**src/rtl/quad_encoder_gen.sv**
```systemverilog
// Quadrature stimulus generator: turns "rotate N detents" commands into Gray-coded A/B waveforms.
// Latency: first A/B change PHASE_TICKS cycles after acceptance; done pulses (4N+1)*PHASE_TICKS after it.
// Backpressure: cmd_ready low for the whole RUN; cmd_valid while busy is dropped, nothing is queued.
// Optional: define QUAD_ENCODER_GEN_POS_EN to add a 0..100 saturating detent position output.
module quad_encoder_gen #(
    parameter int PHASE_TICKS = 125000,
    parameter int PHASE_W     = 17,
    parameter int CNT_W       = 8
) (
    input  logic             clk,
    input  logic             reset,
    input  logic             cmd_valid,
    output logic             cmd_ready,
    input  logic             cmd_dir,
    input  logic [CNT_W-1:0] cmd_count,
    output logic             enc_A,
    output logic             enc_B,
    output logic             busy,
    output logic             done
`ifdef QUAD_ENCODER_GEN_POS_EN
    ,
    output logic [7:0]       position
`endif
);

    typedef enum logic [0:0] {
        IDLE = 1'b0,
        RUN  = 1'b1
    } state_t;

    localparam logic [PHASE_W-1:0] TIMER_MAX = PHASE_W'(PHASE_TICKS - 1);

    state_t             state_q, state_d;
    logic [PHASE_W-1:0] timer_q, timer_d;
    // Remaining quarter-steps; two extra bits so 4*(2^CNT_W-1) fits.
    logic [CNT_W+1:0]   rem_q, rem_d;
    logic               dir_q, dir_d;
    logic               a_q, a_d;
    logic               b_q, b_d;
    logic               done_q, done_d;
`ifdef QUAD_ENCODER_GEN_POS_EN
    logic [7:0]         pos_q, pos_d;
`endif

    // Next-state: accept commands in IDLE, step the Gray sequence on each timer wrap in RUN.
    always_comb begin
        state_d = state_q;
        timer_d = timer_q;
        rem_d   = rem_q;
        dir_d   = dir_q;
        a_d     = a_q;
        b_d     = b_q;
        done_d  = 1'b0;
`ifdef QUAD_ENCODER_GEN_POS_EN
        pos_d   = pos_q;
`endif
        case (state_q)
            IDLE: begin
                if (cmd_valid) begin
                    dir_d = cmd_dir;
                    if (cmd_count == '0) begin
                        // Empty command: acknowledge immediately, outputs untouched.
                        done_d = 1'b1;
                    end else begin
                        state_d = RUN;
                        rem_d   = {cmd_count, 2'b00};
                        timer_d = '0;
                    end
                end
            end
            RUN: begin
                if (timer_q == TIMER_MAX) begin
                    timer_d = '0;
                    if (rem_q != '0) begin
                        rem_d = rem_q - 1'b1;
                        // Up: 00->10->11->01, down: 00->01->11->10; one bit flips per step.
                        if (dir_q) begin
                            a_d = ~b_q;
                            b_d = a_q;
                        end else begin
                            a_d = b_q;
                            b_d = ~a_q;
                        end
`ifdef QUAD_ENCODER_GEN_POS_EN
                        // A detent completes on the step back to rest.
                        if (!a_d && !b_d) begin
                            if (dir_q) begin
                                if (pos_q < 8'd100) pos_d = pos_q + 8'd1;
                            end else begin
                                if (pos_q != 8'd0) pos_d = pos_q - 8'd1;
                            end
                        end
`endif
                    end else begin
                        // Rest period after the last step has elapsed.
                        state_d = IDLE;
                        done_d  = 1'b1;
                    end
                end else begin
                    timer_d = timer_q + 1'b1;
                end
            end
            default: state_d = IDLE;
        endcase
    end

    // State register with synchronous active-low reset; reset drops any in-flight command.
    always_ff @(posedge clk) begin
        if (!reset) begin
            state_q <= IDLE;
            timer_q <= '0;
            rem_q   <= '0;
            dir_q   <= 1'b0;
            a_q     <= 1'b0;
            b_q     <= 1'b0;
            done_q  <= 1'b0;
`ifdef QUAD_ENCODER_GEN_POS_EN
            pos_q   <= 8'd0;
`endif
        end else begin
            state_q <= state_d;
            timer_q <= timer_d;
            rem_q   <= rem_d;
            dir_q   <= dir_d;
            a_q     <= a_d;
            b_q     <= b_d;
            done_q  <= done_d;
`ifdef QUAD_ENCODER_GEN_POS_EN
            pos_q   <= pos_d;
`endif
        end
    end

    assign cmd_ready = (state_q == IDLE);
    assign busy      = (state_q == RUN);
    assign enc_A     = a_q;
    assign enc_B     = b_q;
    assign done      = done_q;
`ifdef QUAD_ENCODER_GEN_POS_EN
    assign position  = pos_q;
`endif

endmodule

```
**config.mk**
```make
export PLATFORM = ihp-sg13g2
export DESIGN_NAME = quad_encoder_gen
export DESIGN_NICKNAME = d
export VERILOG_FILES = /design/src/rtl/quad_encoder_gen.sv
export SDC_FILE = /design/constraint.sdc
export NUM_CORES = 1
export LEC_CHECK = 0
export BUFFER_PORTS_ARGS = -buffer_cell sg13g2_buf_2
export CORE_ASPECT_RATIO = 1.4
export CORE_MARGIN = 25
export CORE_UTILIZATION = 31
export DETAILED_ROUTE_END_ITERATION = 8
export MAX_ROUTING_LAYER = Metal4
export PLACE_DENSITY_LB_ADDON = 0.08
export SETUP_SLACK_MARGIN = 0.3
export SLEW_MARGIN = 40
export SYNTH_ARGS = -nofsm -noshare
export SYNTH_HDL_FRONTEND = slang
export SYNTH_SLANG_ARGS = --single-unit
```
**constraint.sdc**
```tcl
create_clock -name clk -period 1.1 [get_ports clk]
set_input_delay 0.055 -clock clk [delete_from_list [all_inputs] [get_ports clk]]
set_output_delay 0.055 -clock clk [all_outputs]
set_load 0.03 [all_outputs]
```
==> run summary, run 1 <==
Die height: 180 µm
Final setup fails: 19
Clock Tree Root: buf_4
CTS H-tree lvls: 3
Tap cells: 0
Worst-Margin Slew: 0.253 ns
Dpl hpwl: 6700 µm
Startpoint Class: register
Setup tns final: -1.19 ns
Design Area, Final: 5310 µm²
Wire length per cell: 22.2 µm
Util after Layout: 44.9%
Fin. Hold Viols: 0
Core area: 11800 µm²
P per Cell Area: 494 nW/µm²
Fmax: 844 MHz
Synthesis-to-finish area growth: 41.6%
DRT iter0 DRCs: 110
GP Congestion: 0.569
Die area: 25800 µm²
RSZ-0062 raised after global routing: true
Clock transition at path regs: 0.04 ns
TritonRoute pass-1 iters: 4
Worst Hold Slack: 0.109 ns
Final WL: 8990 µm
VDD IR max: 3990 µV
Mapped Cells: 267
Avg Inst Size Synth: 14.1 µm²
Routed Antenna Nets: 0
Final slew viol count: 0
Antenna violations before repair: 0
Largest net degree at the start of global routing: 9
Hold Crit Class: input pin to register
Worst-Skew Late Latency: 0.23 ns
Failing checks: negative setup slack
Dpl ws: -0.110 ns
Non-filler cells, final: 405
Placed cells: 369
Syn. warnings: 1
First-pass GRT wire length: 14300 µm
Crit path max fanout: 5
Site Rows: 34
Vias/cell: 5.69
Sequential area share after synthesis: 41.8%
Commonest non-fill, non-tap cell in the layout: buf_1
Max-cap viol count: 0
Commonest cells after routing, fill and taps aside: buf_1 (67), tiehi (32), buf_2 (30), nand2_1 (27)
Ratio of cells with drive above 1 in the final layout: 25.2%
Worst Path Required: 1.21 ns
Top-level I/O count: 17
Leakage power: 425 nW
Tmin final: 1.18 ns
Die X: 143 µm
Clock Skews: 0.00672 ns
Setup crit end kind: register
Number of port buffers: 16
Initial cell density of the core: 31.7%
TritonCTS clock tree: built
Clock buffer depth: 2
Final period util: 108%
CP Data Arrival Time: 1.29 ns
Antenna cell count: 0
Mapped Area: 3750 µm²
Status: complete, but fails checks
Pins over their fanout limit: 0
Total grt overflow: 0
Total Power: 2.63 mW
DR vias: 2304
Post-place instance area: 4620 µm²
Clock Sinks: 32
Vias in the first global route: 2289
DRC: 0
Library cells used by synthesis: 29
GRT Total Usage: 6.92%
Cts bufs inserted: 9
Layout Nets: 412
Slew HR: 89.9%
#FFs+latches synth: 32
Final WS setup: -0.0845 ns
WS Path Type: register to register
-- layer usage --
layer	up-vias	GRT usage [%]	wire length (µm)
Metal2	1032	13.6	5380
Metal5	-	-	0
Metal1	1219	-	-
Metal4	0	0	254
Metal3	53	7.10	3350
-- kinds of logic after synthesis --
logic type      Yosys count  synth area share, %
mux                       5                 2.42
other cells               1                0.193
compound gates           56                 13.8
simple gates            143                 35.5
xor+xnor                  2                0.774
buf+inv                  28                 5.46
flops                    32                 41.8
-- sequential cells by signal (all words and copies together), names as in the netlist --
| register | flops |
|---|---|
| done | 1 |
| dir_q | 1 |
| busy | 1 |
| timer_q | 17 |
| rem_q | 10 |
| enc_B | 1 |
| enc_A | 1 |
-- cell usage after synthesis --
library cell	number	area, µm²
nand2_1	34	247
dfrbpq_1	32	1570
a21oi_1	26	236
nand3_1	24	218
o21ai_1	24	218
nor2_1	22	160
nand4_1	18	196
buf_1	12	87.1
inv_1	12	65.3
nor4_1	10	109
and2_1	7	63.5
a22oi_1	6	65.1
mux2_1	5	90.7
nand3b_1	5	63.5
nand2b_1	4	36.3
and3_1	3	38.1
buf_4	3	43.5
nor3_1	3	27.2
or4_1	3	43.5
nor2_2	2	21.8
nor2b_1	2	18.1
nor4_2	2	43.5
or2_1	2	18.1
and4_1	1	14.5
buf_2	1	9.07
nor3_2	1	16.3
tiehi	1	7.26
xnor2_1	1	14.5
xor2_1	1	14.5
-- worst max-delay path, stage by stage (launching register included) --
cell,delay (ns)
dfrbpq_2,0.19
or4_1,0.22
nor4_2,0.13
buf_1,0.10
and4_2,0.19
buf_8,0.09
nand4_1,0.08
nand3_1,0.06
-- final cells by class --
type	instances	area, µm²
fillers	781	6530
clock buffers	16	181
inverters	12	78.0
tie cells	32	232
flip-flops and latches	32	1590
multi-input cells	206	2120
repair buffers	107	1110
-- path summary, 6_finish.rpt --
kind                start       end  slack (ns)  depth (start not counted)
max reg2reg    timer_q[8]  rem_q[1]       -0.08                          7
min reg2reg      rem_q[8]  rem_q[8]        0.31                          2
min          cmd_count[5]  rem_q[7]        0.11                          5
max            timer_q[8]  rem_q[1]       -0.08                          7
-- where the power goes --
part | internal, mW | switching, mW
Sequential | 1.61 | 0.0156
Combinational | 0.129 | 0.174
Clock | 0.371 | 0.326
Total | 2.11 | 0.516
-- timing repair --
| action | CTS | global route |
|---|---|---|
| hold endpoints to repair | 1 | 0 |
| hold buffers | 1 | 0 |
| endpoints found under the setup margin | 31 | 32 |
| pin swaps | 30 | 19 |
| setup buffers | 13 | 6 |
| gates resized for setup | 41 | 18 |
Note: power is estimated with default switching activity, not from simulation.
==> run 2, diff against run 1 <==
- ABC_AREA: default -> 1
- CORE_UTILIZATION: 31 -> 42
==> run 2 against run 1 <==
  * The run still ends with negative setup slack unresolved
  * Setup slack worse by 0.12 ns
  * Combinational power up 7.2%
  * Non-clock buffer count up 15
  * Highest routed layer unchanged
==> run summary, run 2 <==
Fin. Hold Viols: 0 (unchanged)
Clock buffer depth: 2 (unchanged)
Synth top area cells: dfrbpq_1 (47%), nand2_1 (7.8%), nor2_1 (5.6%)
Total grt overflow: 0 (unchanged)
Top Registers: timer_q: 17 flops, rem_q: 10 flops
Vias/cell: 5.18 (-8.9%)
Dpl ws: -0.243 ns (-0.134 ns)
Util after Layout: 64.9% (+20 points)
Most frequent cell after synthesis: nand2_1
GP Congestion: 0.614 (+7.9%)
Mapped Cells: 242 (-9.4%)
Yosys top cell by area: dfrbpq_1
Number of port buffers: 16 (unchanged)
Post-synth top cells: nand2_1 (36), dfrbpq_1 (32), inv_1 (29)
Clock Sinks: 32 (unchanged)
Crit path max fanout: 5 (unchanged)
P per Cell Area: 530 nW/µm² (+7.2%)
CTS H-tree lvls: 3 (unchanged)
Library cells used by synthesis: 25 (-14%)
Tap cells: 0 (unchanged)
DRT iter0 DRCs: 151 (+37%)
Placed cells: 345 (-6.5%)
Leakage power: 192 nW (-55%)
Ratio of cells with drive above 1 in the final layout: 23.1% (-2.1 points)
Worst-Margin Slew: 0.227 ns (-0.0259 ns)
Worst Path Required: 1.20 ns (about the same)
Slowest-stage cell, CP: dfrbpq_2
Initial cell density of the core: 43.8% (+12 points)
TritonCTS clock tree: built
Yosys top cell area share: 46.8% (+5.1 points)
Dpl hpwl: 5360 µm (-20%)
Design Area, Final: 4960 µm² (-6.7%)
Top Metal Used: Metal4
Slew HR: 90.9% (+1.0 points)
Largest net degree at the start of global routing: 9 (unchanged)
Final setup fails: 25 (+6)
CP cell instances: nor2_2 -> nand3_1 -> nor2_2 -> nand2_2 -> nor2_2 -> nand4_1 -> nand2_2 -> nand2_2 -> buf_2 -> nand3_1 -> nor2b_1
Layout Nets: 410 (-0.49%)
DR vias: 2088 (-9.4%)
Antenna violations before repair: 0 (unchanged)
Antenna cell count: 0 (unchanged)
Max reg flops: 17 (unchanged)
Total Power: 2.63 mW (about the same)
Largest register by flop count: timer_q
#FFs+latches synth: 32 (unchanged)
Wire length on Metal4: 294 µm (+16%)
Cts bufs inserted: 9 (unchanged)
WS Path Type: register to register
Final WL: 7640 µm (-15%)
Tmin final: 1.31 ns (+0.124 ns)
Worst Hold Slack: 0.0494 ns (-0.0591 ns)
Vias in the first global route: 2008 (-12%)
CP Data Arrival Time: 1.41 ns (+0.12 ns)
Hold Crit Class: input pin to register
Mapped Area: 3350 µm² (-11%)
Final WS setup: -0.208 ns (-0.124 ns)
Final period util: 119% (+11 points)
Commonest non-fill, non-tap cell in the layout: buf_1
Pins over their fanout limit: 0 (unchanged)
Setup tns final: -3.92 ns (-2.74 ns)
Die X: 125 µm (-12%)
Status: complete, but fails checks
Fmax: 764 MHz (-9.5%)
Clock Tree Root: buf_4
Failing checks: negative setup slack
Top_reg_cell synth: dfrbpq_1
DRC: 0 (unchanged)
Clock transition at path regs: 0.04 ns (about the same)
Max-cap viol count: 0 (unchanged)
Syn. warnings: 1 (unchanged)
Avg Inst Size Synth: 13.8 µm² (-1.6%)
Final slew viol count: 0 (unchanged)
Routed Antenna Nets: 0 (unchanged)
TritonRoute pass-1 iters: 4 (unchanged)
Startpoint Class: register
Wl on Metal2: 4590 µm (-15%)
RSZ-0062 raised after global routing: true
Worst-Skew Late Latency: 0.23 ns (about the same)
Wire length per cell: 19.0 µm (-15%)
GRT Total Usage: 7.55% (+0.64 points)
Top-level I/O count: 17 (unchanged)
Core area: 7640 µm² (-35%)
Synthesis-to-finish area growth: 48.1%
Non-filler cells, final: 403 (-0.49%)
Clock Skews: 0.00753 ns (+0.000811 ns)
Setup crit end kind: register
Metal3 WL: 2750 µm (-18%)
Die area: 19500 µm² (-24%)
Sequential area share after synthesis: 46.8% (+5.1 points)
VDD IR max: 4390 µV (+10%)
Site Rows: 27 (-21%)
Commonest cells after routing, fill and taps aside: buf_1 (86), tiehi (32), buf_2 (32), nand2_1 (31), dfrbpq_1 (26)
Die height: 156 µm (-14%)
CP peak stage delay: 0.19 ns (-0.03 ns)
First-pass GRT wire length: 11700 µm (-18%)
Post-place instance area: 4220 µm² (-8.5%)
[run 2: cell count changes in the layout (fill, tap and decap cells not counted), sizes merged, moves of 5 or more]
cell	delta
inv	+18
buf	+15
nand4	-13
a21oi	-10
nor4	-10
nor3	+9
nand3	-8
nor2b	+8
o21ai	-7
a221oi	+5
and2	-5
mux2	-5
nand2	+5
nor2	+5
[run 2: area by class of cell]
| type | instances | area (µm²) |
|---|---|---|
| Fill cell | 421 | 2690 |
| Multi-Input combinational cell | 171 | 1650 |
| Sequential cell | 32 | 1580 |
| Timing Repair Buffer | 122 | 1140 |
| Tie cell | 32 | 232 |
| Clock buffer | 16 | 181 |
| Inverter | 30 | 176 |
[run 2: worst paths after layout]
path                               start  endpoint  slack (ns)  depth (start not counted)
worst max-delay path            rem_q[0]  rem_q[2]       -0.21                         11
worst min-delay path               reset     dir_q        0.05                          3
worst max register to register  rem_q[0]  rem_q[2]       -0.21                         11
worst min register to register     enc_B     enc_B        0.31                          2
[run 2: kinds of logic (layout without fill, tap and decap cells)]
family / count (synthesis) / count (layout) / share of synthesized area, %
xor+xnor: 4 / 4 / 1.73
other cells: 1 / 32 / 0.217
simple gates: 122 / 122 / 31.0
buf+inv: 38 / 168 / 6.88
compound gates: 45 / 45 / 13.4
flops: 32 / 32 / 46.8
[run 2: repair_timing]
action,in CTS,in global routing
endpoints found under the hold margin,1,0
setup buffers,24,17
pin swaps,11,17
setup endpoints to repair,32,33
hold buffers,1,0
gates resized for setup,19,21
[run 2: power breakdown]
group | internal, mW | switching, mW | total (mW)
Combinational | 0.153 | 0.173 | 0.326
Sequential | 1.61 | 0.0173 | 1.63
Clock | 0.370 | 0.298 | 0.668
[run 2: worst max-delay path: cells and delay by family (launching register included)]
family	cells	cell delay [ns]
buffers and inverters	1	0.11
flip-flops	1	0.19
AND/OR/NAND/NOR	10	0.88
[run 2: per-layer routing]
layer / GRT usage, % / up-vias
Metal5: - / -
Metal2: 15.5 / 919
Metal3: 6.93 / 49
Metal1: - / 1120
Metal4: 0.431 / 0
==> run 3, diff against run 2 <==
- clock period: 1.1 -> 1.57 ns (I/O delays scaled with it)
==> run 3 against run 2 <==
  * Largest power group unchanged
  * Fmax decreased by 9.8%
  * Register-to-register slack improved by 0.33 ns
  * Combinational power decreased by 36%
  * Total power decreased by 31%
  * Clock power decreased by 30%
  * Global-route usage decreased by 0.16 points
  * The run now ends clean
  * Critical path depth increased by 4
  * Sequential share of layout area increased by 3.6 points
  * Sequential power decreased by 30%
  * First-iteration DRC count decreased by 19%
  * Hold slack got worse by 0.0064 ns
  * Core utilization decreased by 6.7 points
==> run summary, run 3 (synthesis gave the netlist of run 2 again) <==
Final WS setup: 0.119 ns (+0.327 ns)
Metal3 WL: 2670 µm (-2.9%)
Startpoint Class: register
Total grt overflow: 0 (unchanged)
Non-filler cells, final: 357 (-11%)
Wire length on Metal4: 519 µm (+77%)
Clock buffer depth: 2 (unchanged)
Max reg flops: 17 (unchanged)
Clock Skews: 0.00350 ns (-0.00404 ns)
GP Congestion: 0.643 (+4.6%)
Post-place instance area: 3760 µm² (-11%)
Setup crit end kind: register
Clock Tree Root: buf_4
Largest register by flop count: timer_q
Clk pwr share: 25.7% (+0.3 points)
Antenna cell count: 0 (unchanged)
Initial cell density of the core: 43.8% (unchanged)
Worst Reg-to-Reg Cells: 15 (+4)
Design Area, Final: 4440 µm² (-10%)
RSZ-0062 raised after global routing: true
Internal: 1.48 mW (-31%)
TritonRoute pass-1 iters: 4 (unchanged)
P per Cell Area: 410 nW/µm² (-23%)
Max-cap viol count: 0 (unchanged)
Tmin final: 1.45 ns (+0.143 ns)
Setup tns final: 0 ns (+3.92 ns)
DRT iter0 DRCs: 122 (-19%)
Logic pwr share: 11.5% (-0.9 points)
Sequential share of power: 62.8% (+0.7 points)
Hold Path Depth: 3 (unchanged)
Placed cells: 295 (-14%)
Worst Hold Slack: 0.0430 ns (-0.00638 ns)
VDD IR max: 3230 µV (-26%)
Area of the multi-input gates: 1600 µm² (-2.8%)
Routed Antenna Nets: 0 (unchanged)
Wire length per cell: 20.4 µm (+7.5%)
Vias in the first global route: 1846 (-8.1%)
Slew HR: 85.5% (-5.4 points)
Antenna violations before repair: 0 (unchanged)
WS Path Type: register to register
Leakage power: 213 nW (+11%)
Fin. Hold Viols: 0 (unchanged)
Commonest cells after routing, fill and taps aside: buf_1 (55), tiehi (32), nand2_1 (31), dfrbpq_1 (27), inv_1 (25)
Cts bufs inserted: 9 (unchanged)
Vias/cell: 5.49 (+5.9%)
Synthesis-to-finish area growth: 32.7%
Sw Pwr: 0.340 mW (-30%)
Dpl ws: 0.133 ns (+0.376 ns)
Layout Nets: 364 (-11%)
Final slew viol count: 0 (unchanged)
Pins over their fanout limit: 0 (unchanged)
Site Rows: 27 (unchanged)
Worst-Skew Late Latency: 0.22 ns (about the same)
Tap cells: 0 (unchanged)
Worst-Margin Slew: 0.364 ns (+0.137 ns)
DRC: 0 (unchanged)
Fillers: 469 (+11%)
Die height: 156 µm (unchanged)
Clock transition at path regs: 0.04 ns (about the same)
Status: finished, final reports clean
CP Data Arrival Time: 1.56 ns (+0.15 ns)
Largest net degree at the start of global routing: 9 (unchanged)
First-pass GRT wire length: 11400 µm (-2.7%)
TritonCTS clock tree: built
Final period util: 92.4% (-27 points)
Worst Path Required: 1.67 ns (+0.47 ns)
Top Registers: timer_q: 17 flops, rem_q: 10 flops
Clock Sinks: 32 (unchanged)
FF+latch area: 1580 µm² (-0.12%)
Final WL: 7280 µm (-4.8%)
Crit path max fanout: 2 (-3)
Core area: 7640 µm² (unchanged)
Commonest non-fill, non-tap cell in the layout: buf_1
Final setup fails: 0 (-100%)
Dpl hpwl: 4990 µm (-6.8%)
Hold Crit Class: input pin to register
Wl on Metal2: 4090 µm (-11%)
Top-level I/O count: 17 (unchanged)
Die X: 125 µm (unchanged)
DR vias: 1959 (-6.2%)
Number of port buffers: 16 (unchanged)
Switch share: 18.7% (+0.085 points)
Fmax: 689 MHz (-9.8%)
Ratio of cells with drive above 1 in the final layout: 19.0% (-4.0 points)
Die area: 19500 µm² (unchanged)
CTS H-tree lvls: 3 (unchanged)
GRT Total Usage: 7.40% (-0.16 points)
run 3: final cells by class:
cell class	count	area share [%]
Inverter	30	4.12
Tie cell	32	5.23
Multi-Input combinational cell	171	36.1
Clock buffer	16	4.08
Timing Repair Buffer	76	15.0
Sequential cell	32	35.5
run 3: final timing paths:
path                  from           to  slack, ns
setup / recovery  rem_q[0]     rem_q[5]       0.12
hold / removal       reset  timer_q[15]       0.04
setup reg to reg  rem_q[0]     rem_q[5]       0.12
hold reg to reg      enc_A        enc_A       0.32
run 3: routing by layer:
metal   track usage (%)  share of wire (%)
Metal3             7.37                 37
Metal4            0.240                7.1
Metal5                -                  0
Metal2             14.6                 56
run 3: metrics by stage:
stage                     power, mW  utilization, %
after detailed placement       1.30            49.2
after floorplan                1.26               -
after global routing           1.90            58.1
final                          1.82            58.1
after global placement         1.30            49.2
after CTS                      1.81            55.7
run 3: power groups by stage:
| stage | Combinational (mW) | Sequential (mW) | Clock (mW) |
|---|---|---|---|
| after global routing | 0.234 | 1.14 | 0.525 |
| after CTS | 0.186 | 1.14 | 0.484 |
| after floorplan | 0.107 | 1.15 | 0 |
| final | 0.210 | 1.14 | 0.468 |
| after detailed placement | 0.144 | 1.16 | 0 |
| after global placement | 0.145 | 1.16 | 0 |
run 3: what timing repair did:
| action | in CTS | in global routing |
|---|---|---|
| setup buffers | 33 | 12 |
| hold buffers | 0 | 1 |
| endpoints found under the setup margin | 21 | 24 |
| pin swaps | 10 | 18 |
| gates resized for setup | 18 | 20 |
| endpoints found under the hold margin | 0 | 1 |
run 3: worst max-delay path, cell delays in order (launching register included):
cell      delay [ns]
dfrbpq_2        0.19
nor2_2          0.08
nand3_1         0.14
nor2_2          0.10
buf_1           0.08
buf_1           0.07
buf_1           0.06
buf_1           0.07
buf_1           0.07
buf_2           0.08
inv_4           0.03
nand2_2         0.03
nand3_1         0.06
o21ai_1         0.07
nor2b_1         0.15
nor3_1          0.05
